`src/rtl/bcd_clock.sv`:
```
// 24-hour time-of-day counter: a prescaler produces a once-per-second advance of
// six packed BCD digits (HH:MM:SS), with a validated synchronous load port.
module bcd_clock #(
  parameter int unsigned TICK_DIV = 100000000
) (
  input  logic        CLK100MHZ,
  input  logic        CPU_RESETN,
  input  logic        set_en,
  input  logic [23:0] set_time,
  output logic [23:0] out,
  output logic        sec_tick
);

  localparam int unsigned     DW       = $clog2(TICK_DIV);
  localparam logic [DW-1:0]   DIV_LAST = DW'(TICK_DIV - 1);

  logic [DW-1:0] div_cnt;
  logic [23:0]   next_time;
  logic          set_valid;

  logic [3:0] ht, hu, mt, mu, st, su;
  logic [3:0] n_ht, n_hu, n_mt, n_mu, n_st, n_su;

  assign {ht, hu, mt, mu, st, su} = out;

  // Loads are accepted only if every digit is in range and hours stay below 24.
  always_comb begin
    set_valid = (set_time[19:16] <= 4'd9) && (set_time[11:8] <= 4'd9) &&
                (set_time[3:0]   <= 4'd9) && (set_time[15:12] <= 4'd5) &&
                (set_time[7:4]   <= 4'd5) &&
                ((set_time[23:20] < 4'd2) ||
                 ((set_time[23:20] == 4'd2) && (set_time[19:16] <= 4'd3)));
  end

  // Ripple the carry digit by digit; every digit is still registered on one edge.
  always_comb begin
    n_ht = ht;
    n_hu = hu;
    n_mt = mt;
    n_mu = mu;
    n_st = st;
    n_su = su;
    if (su != 4'd9) begin
      n_su = su + 4'd1;
    end else begin
      n_su = 4'd0;
      if (st != 4'd5) begin
        n_st = st + 4'd1;
      end else begin
        n_st = 4'd0;
        if (mu != 4'd9) begin
          n_mu = mu + 4'd1;
        end else begin
          n_mu = 4'd0;
          if (mt != 4'd5) begin
            n_mt = mt + 4'd1;
          end else begin
            n_mt = 4'd0;
            if ((ht == 4'd2) && (hu == 4'd3)) begin
              n_ht = 4'd0;
              n_hu = 4'd0;
            end else if (hu != 4'd9) begin
              n_hu = hu + 4'd1;
            end else begin
              n_hu = 4'd0;
              n_ht = ht + 4'd1;
            end
          end
        end
      end
    end
    next_time = {n_ht, n_hu, n_mt, n_mu, n_st, n_su};
  end

  always_ff @(posedge CLK100MHZ or negedge CPU_RESETN) begin
    if (!CPU_RESETN) begin
      out      <= '0;
      div_cnt  <= '0;
      sec_tick <= 1'b0;
    end else if (set_en && set_valid) begin
      out      <= set_time;
      div_cnt  <= '0;
      sec_tick <= 1'b0;
    end else if (div_cnt == DIV_LAST) begin
      out      <= next_time;
      div_cnt  <= '0;
      sec_tick <= 1'b1;
    end else begin
      div_cnt  <= div_cnt + 1'b1;
      sec_tick <= 1'b0;
    end
  end

endmodule

```
`config.mk`:
```
export PLATFORM = asap7
export DESIGN_NAME = bcd_clock
export DESIGN_NICKNAME = d
export VERILOG_FILES = /design/src/rtl/bcd_clock.sv
export SDC_FILE = /design/constraint.sdc
export NUM_CORES = 1
export LEC_CHECK = 0
export BUFFER_PORTS_ARGS = -buffer_cell BUFx2_ASAP7_75t_R
export CORE_UTILIZATION = 60
export CORNER = WC
export DETAILED_ROUTE_END_ITERATION = 10
export GPL_TIMING_DRIVEN = 0
export PLACE_DENSITY_LB_ADDON = 0.15
export SKIP_LAST_GASP = 1
export SYNTH_ARGS = -nofsm -noshare
export SYNTH_HDL_FRONTEND = slang
export SYNTH_SLANG_ARGS = --single-unit
```
`constraint.sdc`:
```
# times in ps, capacitances in fF
create_clock -name CLK100MHZ -period 870 [get_ports CLK100MHZ]
set_input_delay 174 -clock CLK100MHZ [delete_from_list [all_inputs] [get_ports CLK100MHZ]]
set_output_delay 174 -clock CLK100MHZ [all_outputs]
set_load 0.5 [all_outputs]
```
# [Word-level counts from Yosys, hierarchy flattened]
# Index checks and enable logic that the tools add are counted.
[op_classes] div_mod_pow=0 shifts=0 eq_ne=14 n_addsub=7 n_reduce_logical=15 n_mux=28 n_bitwise=0 magnitude_cmp=7 multipliers=0
[op_table] cell="$mux 4" n=22
[op_table] cell="$mux 27" n=2
[op_table] cell="$mux 24" n=2
[op_table] cell="$add 27x1->27 const B" n=1
[op_table] cell="$eq 27x27->1 const B" n=1
[op_table] cell="$add 4x1->4 const B" n=6
[op_table] cell="$eq 4x2->1 const B" n=3
[op_table] cell="$le 4x4->1 const B" n=3
[op_table] cell="$ne 4x4->1 const B" n=3
[op_table] cell="$le 4x3->1 const B" n=2
[op_table] cell="$logic_and 1x1->1" n=8
[op_table] cell="$ne 2x1->1 const B" n=4
[op_table] cell="$ne 4x3->1 const B" n=2
[op_table] cell="$reduce_and 6->1" n=1
[op_table] cell="$reduce_and 5->1" n=1
[op_table] cell="$le 4x2->1 const B" n=1
[op_table] cell="$lt 4x2->1 const B" n=1
[op_table] cell="$reduce_and 4->1" n=1
[op_table] cell="$ne 3x2->1 const B" n=1
[op_table] cell="$reduce_and 3->1" n=1
[op_table] cell="$mux 1" n=2
[op_table] cell="$reduce_and 2->1" n=1
[op_table] cell="$reduce_bool 2->1" n=1
[op_table] cell="$logic_or 1x1->1" n=1
[totals] ramBits=0 memories=0 out_inout_bits=25 rom_bits=0 latchBits=0 register_bits=52 wordCells=79

# [Longest topological paths before layout]
# Gate-level depths: netlist of run 1.
[logic_depth] word_depth=9 ltp_mapped=8 ltp_nobuf=6

# [Worst setup path before layout of run 1]
# OpenSTA, ideal clock, no wires.
[synth_path] kind="flip-flop to flip-flop" from="reg div_cnt[0]" to="reg div_cnt[22]" slack_ps=322.8 period_less_slack_ps=547.2 n_path_buf=1 path_stages_with_launch=8 arrival_ps=513.3 cell_sequence="DFFASRHQNx1 OR4x2 OR3x2 OR3x1 BUFx6f OR4x1 XOR2x2 AND2x2"
[synth_between] elab_chain_cells=3 word_cells_on_any_way=4 classes_between="add/sub: 1; eq/ne: 1; mux: 2"
[synth_rtl] item="start: declaration" line="17" text="logic [DW-1:0] div_cnt;"
[synth_rtl] item="start signal: assignment" line="89" text="div_cnt <= div_cnt + 1'b1;"
[synth_rtl] item="$add 27x1->27 / $eq 27x27->1 (equally long branches)" line="89, 84"
[synth_rtl] item="$mux 27 (*)" line="84" text="end else if (div_cnt == DIV_LAST) begin"
[synth_rtl] item="$mux 27 (*)" line="80" text="end else if (set_en && set_valid) begin"
# Mark *: on every way between the ends. The rest lies on a longest branch, timed or not.
# A chain may end at the register's enable or synchronous reset.

# [Final worst setup path of run 1]
# Same ends and word-level chain as after synthesis.

==> out/results.ini, run 1 <==
[synth]
synth.avg_cell_area_sq_um = 0.143
async_flop_share = 1.00
netlist_area_sq_um = 44.9
synth_area_leaders = DFFASRHQNx1 44%, AND3x1 4.5%, AO21x1 4.1%, XNOR2x2 3.9%, OR3x1 3.9%
yosys_warnings = 1
yosysSeqAreaShare = 0.439
synthFlopType = DFFASRHQNx1
ys_ff_latch = 52
synth_top_cell_by_area = DFFASRHQNx1
synthCells = 314
netlist.area_leader.share = 0.439
yosysUniqueCellTypes = 33

[clock_network]
path_clk_slew_ps = 74
cts_sinks = 52
cts_inserted_buffers = 5
cts_resized = 0
cts_hold_buf = 0
clk_latency_ps = 90
htree_num_levels = 2
cts_root_buffer = BUFx2
clock_path_buffers = 2
cts_tree = done
postCtsSetupBuffers = 0

[floorplanning]
ios = 52
core-area_sq_um = 71.9
die_w_um = 10.6
fp.dieH_um = 10.6
die-area_sq_um = 113
start_util = 0.624
floorplan.rows = 31

[pwr]
switching_power_w = 0.0000342
pwr_density_cell_mw_per_mm2 = 1930
p_seq_frac = 0.483
p_leak_nw = 600
finalPower_w = 0.000104
internal_power_w = 0.0000689
max-vdd-ir-drop_uv = 735
p_comb_frac = 0.255
power_frac_clock = 0.261
p_sw_frac = 0.330

[worst_setup_path]
crit_arrival_ps = 644
critical_path_class = reg -> reg
cp_max_fo = 8
worstSetupEndpointType = flip-flop
worst_ep_required_time_ps = 935
cp-start-kind = flip-flop

[timing]
post-route-period-util = 0.665
fin_crit_ps = 579
final_hold_viol_count = 0
hold_ws_ps = 84.0
tns_ps = 0
rsz0062_at_grt = false
maxSlewViolCount = 0
slew_headroom = 0.557
setup_violations = 0
clock_skew_ps = 11.1
worst_pin_slew_ps = 142
fmax_mhz = 1730

[global_routing]
grt_pass1_wl_mm = 1.43
grt_pass1_vias = 3205
grt_start_max_net_pins = 31
grtUsageTotal = 0.0967
overflow = 0

[finish]
antenna_cells = 0
syn_to_final_growth_pct = 19.5
final_cell_area_sq_um = 53.6
post-route-util = 0.746
drive_gt1_frac = 0.346
fin_nets = 451

[run_status]
outcome = complete, no violations

[job]
max_cap_viol_count = 0

[routing]
routedWlPerCell_um = 1.76
vias_per_cell = 6.97
firstDrtPassIters = 4
drtIter0Drc = 60
ant_nets = 0
postRouteWirelength_um = 859
drc = 0
num_vias = 3392

[placed_design]
hpwl_um = 664
place_congestion = 0.563
placed_cell_area_sq_um = 52.9
portBuffers = 51

[min_path]
hold_class = reg -> reg

==> path summary, 6_finish.rpt <==
check / startpoint / endpoint / slack, ps / cells after the start
setup / recovery: div_cnt[0]$_DFF_PN0_ / div_cnt[22]$_DFF_PN0_ / 291 / 7
hold / removal: div_cnt[24]$_DFF_PN0_ / div_cnt[24]$_DFF_PN0_ / 84 / 1
setup reg to reg: div_cnt[0]$_DFF_PN0_ / div_cnt[22]$_DFF_PN0_ / 291 / 7
hold reg to reg: div_cnt[24]$_DFF_PN0_ / div_cnt[24]$_DFF_PN0_ / 84 / 1
max in group asynchronous: CPU_RESETN / out[13]$_DFFE_PN0P_ / 671 / 2
min in group asynchronous: CPU_RESETN / div_cnt[14]$_DFF_PN0_ / 89 / 1
==> critical path, cell delays in order, from the launching register on <==
cell and delay, ps:
DFFASRHQNx1 131, OR4x2 96, OR3x2 77, OR3x1 53
BUFx6f 33, OR4x1 77, XOR2x2 59, AND2x2 28
==> layout by cell type (no fill, tap or decap), drive strengths merged <==
cell       instances
BUF               69
DFFASRHQN         52
TIEHI             52
INV               35
AND3              24
AO21              21
OR3               21
AND2              19
OR4               19
NAND2             18
OR2               14
OA21              12
OAI21             12
XNOR2             11
NOR2               8
XOR2               6
OA211              6
AND4               4
AOI21              4
OR5                3
NOR3               3
AO22               2
OA31               2
NAND3              2
OA22               2
AO221              2
AND5               1
AO32               1
==> area by class of cell <==
class | count | area [sq um]
Tap cell | 62 | 1.81
Clock buffer | 6 | 0.569
Sequential cell | 52 | 19.7
Clock inverter | 2 | 0.160
Fill cell | 389 | 18.2
Tie cell | 52 | 2.27
Multi-Input combinational cell | 217 | 22.6
Buffer | 11 | 1.02
Inverter | 33 | 1.44
Timing Repair Buffer | 52 | 3.99
==> registers in the layout (all words and copies together) (netlist names) <==
name and flops:
out 24, div_cnt 27, sec_tick 1
==> cells by family after synthesis <==
kind of cell | count (synthesis) | share of synthesized area
AOI/OAI and AO/OA | 64 | 0.157
xor gates and xnor gates | 17 | 0.0608
buffers and inverters | 44 | 0.0549
DFF | 52 | 0.439
other | 1 | 0.000975
and+or+nand+nor | 136 | 0.287
==> power by group through the flow <==
stage / clock, W / combinational [W] / sequential [W]
3_5_place_dp: 0 / 0.0000264 / 0.0000514
2_1_floorplan: 0 / 0.0000200 / 0.0000507
6_report: 0.0000271 / 0.0000265 / 0.0000501
3_3_place_gp: 0 / 0.0000255 / 0.0000513
5_1_grt: 0.0000288 / 0.0000279 / 0.0000506
4_1_cts: 0.0000275 / 0.0000264 / 0.0000502
==> Yosys cell counts (4+ instances only) <==
| cell | count |
|---|---|
| AND2x2 | 19 |
| AOI21x1 | 4 |
| AND3x1 | 23 |
| OA211x2 | 6 |
| BUFx2 | 8 |
| XNOR2x2 | 11 |
| OR3x1 | 20 |
| OA21x2 | 12 |
| XOR2x2 | 6 |
| AND4x1 | 4 |
| OR2x2 | 10 |
| NAND2x1 | 18 |
| OR4x1 | 17 |
| AO21x1 | 21 |
| OR2x4 | 4 |
| INVx1 | 33 |
| NOR2x1 | 8 |
| OAI21x1 | 12 |
| DFFASRHQNx1 | 52 |
==> per-stage QoR <==
step,cells,setup slack (ps)
2_1_floorplan,365,323
3_3_place_gp,478,287
3_5_place_dp,479,284
4_1_cts,487,290
5_1_grt,487,276
6_report,487,291
==> per-layer routing <==
| layer | global-route usage | vias to the layer above | wire [um] |
|---|---|---|---|
| M7 | 0 | - | 0 |
| M6 | 0 | 0 | 0 |
| M5 | 0.0203 | 0 | 25 |
| M4 | 0.0317 | 36 | 130 |
| M3 | 0.188 | 276 | 404 |
| M2 | 0.234 | 1826 | 297 |
| M1 | - | 1254 | - |
Power figures use the tool's default switching activity.
==> inputs of run 2 (changes only) <==
CORE_UTILIZATION = 58   (was 60)
clock period = 540 ps   (was 870 ps; I/O delays follow)
==> run 2 against run 1 <==
  * First-iteration DRC count rose by 37%
  * Non-clock buffer count rose by 24
  * Final area rose by 3.7%
==> out/results.ini, run 2 (same netlist as run 1, synthesis figures left out) <==
[global_routing]
grt_pass1_wl_mm = 1.45  ; was 1.43 mm
grt_start_max_net_pins = 28  ; was 31
grtUsageTotal = 0.0974  ; was 0.0967
overflow = 0  ; unchanged
grt_pass1_vias = 3214  ; was 3,205

[min_path]
hold_class = in -> async  ; was reg -> reg

[floorplanning]
core-area_sq_um = 75.6  ; was 71.9 sq um
floorplan.rows = 32  ; was 31
ios = 52  ; unchanged
start_util = 0.594  ; was 0.624
fp.dieH_um = 10.8  ; was 10.6 um
die_w_um = 10.8  ; was 10.6 um
die-area_sq_um = 117  ; was 113 sq um

[worst_setup_path]
cp_max_fo = 9  ; was 8
crit_arrival_ps = 593  ; was 644 ps
worst_ep_required_time_ps = 600  ; was 935 ps
worstSetupEndpointType = flip-flop  ; unchanged
critical_path_class = reg -> reg  ; unchanged
cp-start-kind = flip-flop  ; unchanged

[placed_design]
placed_cell_area_sq_um = 53.0  ; was 52.9 sq um
hpwl_um = 673  ; was 664 um
portBuffers = 51  ; unchanged
place_inst = 481  ; was 479
pre_cts_slack_ps = -28.7  ; was 284 ps
place_congestion = 0.569  ; was 0.563

[timing]
final_hold_viol_count = 0  ; unchanged
setup_violations = 0  ; unchanged
post-route-period-util = 0.987  ; was 0.665
maxSlewViolCount = 0  ; unchanged
finalWorstSetupSlack_ps = 6.80  ; was 291 ps
tns_ps = 0  ; unchanged
slew_headroom = 0.589  ; was 0.557
worst_pin_slew_ps = 131  ; was 142 ps
clock_skew_ps = 9.55  ; was 11.1 ps
fin_crit_ps = 533  ; was 579 ps
fmax_mhz = 1880  ; was 1730 MHz
rsz0062_at_grt = true  ; was false

[clock_network]
htree_num_levels = 2  ; unchanged
clk_latency_ps = 88  ; was 90 ps
cts_inserted_buffers = 5  ; unchanged
cts_sinks = 52  ; unchanged
cts_root_buffer = BUFx2  ; unchanged
cts_tree = done  ; unchanged
path_clk_slew_ps = 74  ; about the same
cts_hold_buf = 0  ; unchanged
clock_path_buffers = 2  ; unchanged

[finish]
drive_gt1_frac = 0.381  ; was 0.346
fin_nets = 475  ; was 451
final_cell_area_sq_um = 55.6  ; was 53.6 sq um
stdcell_count = 513  ; was 487
reg_top3 = div_cnt: 27 flops, out: 24 flops, sec_tick: 1 flops  ; unchanged
antenna_cells = 0  ; unchanged
largest_reg_flops = 27  ; unchanged
final_common_cell = BUFx2  ; unchanged
num-fill-cells = 405  ; was 389
syn_to_final_growth_pct = 24.0  ; was 19.5%
regMostFlops = div_cnt  ; unchanged
most-common-layout-cells = 86 x BUFx2, 52 x DFFASRHQNx1, 52 x TIEHIx1  ; was 63 x BUFx2, 52 x DFFASRHQNx1, 52 x TIEHIx1

[routing]
postRouteWirelength_um = 901  ; was 859 um
m4WireLength_um = 120  ; was 130 um
drt-m2-wl_um = 313  ; was 297 um
drtIter0Drc = 82  ; was 60
routedWlPerCell_um = 1.76  ; about the same
num_vias = 3463  ; was 3,392
vias_per_cell = 6.75  ; was 6.97
drc = 0  ; unchanged
ant_nets = 0  ; unchanged
firstDrtPassIters = 3  ; was 4
topRoutingLayerUsed = M5  ; unchanged
m3_length_um = 439  ; was 404 um

[job]
max_cap_viol_count = 0  ; unchanged

[pwr]
max-vdd-ir-drop_uv = 1500  ; was 735 uV
pwr_density_cell_mw_per_mm2 = 3120  ; was 1930 mW/mm^2
p_leak_nw = 641  ; was 600 nW
finalPower_w = 0.000173  ; was 0.000104 W

[run_status]
outcome = complete, no violations  ; unchanged

## run 2: changes by cell type in the layout (fill, tap and decap cells not counted)
cell / delta
BUFx6f: -1
BUFx16f: +1
BUFx2: +23
BUFx3: +1
## run 2: worst paths after layout
| kind | start | to | slack [ps] | depth (start not counted) |
|---|---|---|---|---|
| max in group asynchronous | CPU_RESETN | div_cnt[14]$_DFF_PN0_ | 408 | 2 |
| min | CPU_RESETN | out[7]$_DFFE_PN0P_ | 20 | 1 |
| max | div_cnt[15]$_DFF_PN0_ | out[23]$_DFFE_PN0P_ | 7 | 8 |
| min reg2reg | div_cnt[7]$_DFF_PN0_ | div_cnt[7]$_DFF_PN0_ | 100 | 2 |
| min in group CLK100MHZ | set_time[9] | out[9]$_DFFE_PN0P_ | 37 | 3 |
| max reg2reg | div_cnt[15]$_DFF_PN0_ | out[23]$_DFFE_PN0P_ | 7 | 8 |
## run 2: power by group
part | total (W) | switching [W] | leakage [nW] | internal (W)
clock | 0.0000440 | 0.0000288 | 11.4 | 0.0000152
sequential | 0.0000782 | 0.00000638 | 109 | 0.0000717
combinational | 0.0000512 | 0.0000222 | 521 | 0.0000285
total | 0.000173 | 0.0000574 | 641 | 0.000115
## run 2: routing by layer
layer  track usage  up-vias
M7               0        -
M6               0        0
M5          0.0174        0
M4          0.0324       29
M3           0.199      249
M2           0.227     1883
M1               -     1302
## run 2: critical path, cell delays in order, from the launching register on
cell         delay (ps)
DFFASRHQNx1         109
OR4x1                76
OR4x1                69
OR3x1                52
BUFx6f               34
BUFx3                30
OA31x2               47
OR4x1                64
AOI21x1              20
## run 2: area by class of cell
type                            count  area [sq um]  share of cell area
Sequential cell                    52          19.7               0.354
Clock inverter                      2         0.160             0.00288
Clock buffer                        6         0.569              0.0102
Multi-Input combinational cell    217          22.6               0.407
Inverter                           33          1.44              0.0260
Tap cell                           64          1.87              0.0336
Buffer                             11          1.14              0.0204
Timing Repair Buffer               76          5.82               0.105
Tie cell                           52          2.27              0.0409
## run 2: timing repair
item	4_1_cts	5_1_grt
setup buffers	16	8
resized for setup	0	1
setup endpoints to repair	10	3
pin swaps	4	4
## run 2: through the flow
step                      hold slack [ps]   util
after global placement               82.1  0.697
after global routing                 18.5  0.736
after CTS                            22.0  0.726
after floorplan                      78.9      -
after detailed placement             84.2  0.701
final                                19.9  0.736
==> inputs of run 3 (changes only) <==
clock period = 530 ps   (was 540 ps; I/O delays follow)
==> run 3 against run 2 <==
  * Sequential cell count unchanged
  * Total power rose by 4.8%
  * Worst setup slack worse by 6.4 ps
  * Utilization grew 0.31 points
  * Combinational power about the same
  * Hold slack improved by 0.59 ps
  * Routed wire length increased by 0.67%
==> out/results.ini, run 3 (same netlist as run 1, synthesis figures left out) <==
[run_status]
outcome = complete, no violations  ; unchanged

[worst_setup_path]
critPathBufInv = 2  ; unchanged
reg2reg_slack_ps = 0.4  ; was 7 ps
rr_endpoint = out[10]$_DFFE_PN0P_  ; was out[23]$_DFFE_PN0P_
crit_arrival_ps = 592  ; was 593 ps
path_cells = OR5x1 -> OR3x1 -> OR3x1 -> BUFx6f -> BUFx6f -> OR4x1 -> XNOR2x2 -> AO21x1  ; was OR4x1 -> OR4x1 -> OR3x1 -> BUFx6f -> BUFx3 -> OA31x2 -> OR4x1 -> AOI21x1
worstSetupEndpointType = flip-flop  ; unchanged
cp_max_fo = 6  ; was 9
worst_ep_required_time_ps = 592  ; was 600 ps
crit_start = div_cnt[24]$_DFF_PN0_  ; was div_cnt[15]$_DFF_PN0_
cp.depth = 8  ; unchanged
critPathMaxStageDelay_ps = 114  ; was 109 ps
crit_family = simple AND/OR/NAND/NOR gates  ; unchanged
cp-endpoint = out[10]$_DFFE_PN0P_  ; was out[23]$_DFFE_PN0P_
critical_path_class = reg -> reg  ; unchanged
r2r_cells = 8  ; unchanged
crit_slowest_cell = DFFASRHQNx1  ; unchanged
cp-start-kind = flip-flop  ; unchanged
r2r_start = div_cnt[24]$_DFF_PN0_  ; was div_cnt[15]$_DFF_PN0_

[placed_design]
hpwl_um = 669  ; was 673 um
portBuffers = 51  ; unchanged
place_inst = 481  ; unchanged
place_congestion = 0.543  ; was 0.569

[global_routing]
grt_start_max_net_pins = 28  ; unchanged
grtUsageTotal = 0.0977  ; was 0.0974
grt_pass1_vias = 3220  ; was 3,214
grt_pass1_wl_mm = 1.46  ; was 1.45 mm
overflow = 0  ; unchanged

[floorplanning]
core-area_sq_um = 75.6  ; unchanged
floorplan.rows = 32  ; unchanged
ios = 52  ; unchanged
start_util = 0.594  ; unchanged
die_w_um = 10.8  ; unchanged
fp.dieH_um = 10.8  ; unchanged
die-area_sq_um = 117  ; unchanged

[finish]
final_common_cell = BUFx2  ; unchanged
stdcell_count = 513  ; unchanged
num-fill-cells = 406  ; was 405
syn_to_final_growth_pct = 24.5  ; was 24.0%
reg_top3 = div_cnt: 27 flops, out: 24 flops, sec_tick: 1 flops  ; unchanged
antenna_cells = 0  ; unchanged
post-route-util = 0.739  ; was 0.736
drive_gt1_frac = 0.381  ; unchanged
largest_reg_flops = 27  ; unchanged
fin_nets = 475  ; unchanged
most-common-layout-cells = 84 x BUFx2, 52 x DFFASRHQNx1, 52 x TIEHIx1  ; was 86 x BUFx2, 52 x DFFASRHQNx1, 52 x TIEHIx1
regMostFlops = div_cnt  ; unchanged

[clock_network]
cts_inserted_buffers = 5  ; unchanged
path_clk_slew_ps = 72  ; was 74 ps
cts_tree = done  ; unchanged
clock_path_buffers = 2  ; unchanged
cts_root_buffer = BUFx2  ; unchanged
cts_sinks = 52  ; unchanged
cts_hold_buf = 0  ; unchanged
clk_latency_ps = 87  ; was 88 ps
htree_num_levels = 2  ; unchanged

[routing]
num_vias = 3471  ; was 3,463
routedWlPerCell_um = 1.77  ; was 1.76 um
postRouteWirelength_um = 907  ; was 901 um
drtIter0Drc = 106  ; was 82
firstDrtPassIters = 4  ; was 3
vias_per_cell = 6.77  ; was 6.75
ant_nets = 0  ; unchanged
drc = 0  ; unchanged

[pwr]
max-vdd-ir-drop_uv = 1380  ; was 1500 uV
pwr_density_cell_mw_per_mm2 = 3250  ; was 3120 mW/mm^2
p_leak_nw = 649  ; was 641 nW

[timing]
clock_skew_ps = 9.17  ; was 9.55 ps
tns_ps = 0  ; unchanged
rsz0062_at_grt = true  ; unchanged
post-route-period-util = 0.999  ; was 0.987
maxSlewViolCount = 0  ; unchanged
fin_crit_ps = 530  ; was 533 ps
final_hold_viol_count = 0  ; unchanged
slew_headroom = 0.587  ; was 0.589
setup_violations = 0  ; unchanged
fmax_mhz = 1890  ; was 1880 MHz
worst_pin_slew_ps = 132  ; was 131 ps
hold_ws_ps = 20.5  ; was 19.9 ps

[job]
max_cap_viol_count = 0  ; unchanged

[min_path]
hold_class = in -> async  ; unchanged

[run 3: changes by cell type in the layout (fill, tap and decap cells not counted)]
cell	change
BUFx10	+1
BUFx2	-2
BUFx3	+1
BUFx6f	+1
INVx3	-1
INVx4	-1
INVx5	+1
[run 3: what timing repair did]
action | 4_1_cts | 5_1_grt
pin swaps | 7 | 6
resized for setup | 0 | 3
endpoints found under the setup margin | 16 | 6
setup buffers | 14 | 10
[run 3: worst min path at each step]
stage,startpoint,endpoint,slack [ps],cells after the start
6_report,CPU_RESETN,out[4]$_DFFE_PN0P_,20,1
2_1_floorplan,CPU_RESETN,div_cnt[0]$_DFF_PN0_,78,0
3_5_place_dp,div_cnt[24]$_DFF_PN0_,div_cnt[24]$_DFF_PN0_,83,1
5_1_grt,CPU_RESETN,out[10]$_DFFE_PN0P_,18,1
3_3_place_gp,div_cnt[24]$_DFF_PN0_,div_cnt[24]$_DFF_PN0_,82,1
4_1_cts,CPU_RESETN,out[4]$_DFFE_PN0P_,21,1
[run 3: power breakdown]
part / leakage, nW / switching (W) / internal, W / total [W]
sequential: 109 / 0.00000722 / 0.0000731 / 0.0000804
combinational: 525 / 0.0000221 / 0.0000283 / 0.0000509
clock: 15.0 / 0.0000291 / 0.0000213 / 0.0000504
total: 649 / 0.0000584 / 0.000123 / 0.000182
[run 3: layer usage]
layer / up-vias / wire (um) / track usage
M7: - / 0 / 0
M2: 1884 / 321 / 0.227
M6: 0 / 0 / 0
M5: 0 / 28 / 0.0163
M1: 1302 / - / -
M3: 253 / 450 / 0.202
M4: 32 / 106 / 0.0321
[run 3: per-stage QoR]
stage	worst slack (ps)	area (sq um)	total power [W]
floorplan	-15.9	47.2	0.000116
global placement	-35.9	52.8	0.000126
detailed placement	-39.6	53.1	0.000128
CTS	-2.65	55.0	0.000181
global route	-7.20	55.9	0.000188
finish	0.389	55.9	0.000182
[run 3: final cells by class]
type / count / area (sq um) / area share
Multi-Input combinational cell: 217 / 22.6 / 0.405
Clock buffer: 7 / 0.773 / 0.0138
Tap cell: 64 / 1.87 / 0.0334
Clock inverter: 1 / 0.102 / 0.00183
Sequential cell: 52 / 19.7 / 0.353
Tie cell: 52 / 2.27 / 0.0407
Timing Repair Buffer: 76 / 5.90 / 0.106
Buffer: 11 / 1.14 / 0.0204
Inverter: 33 / 1.44 / 0.0258
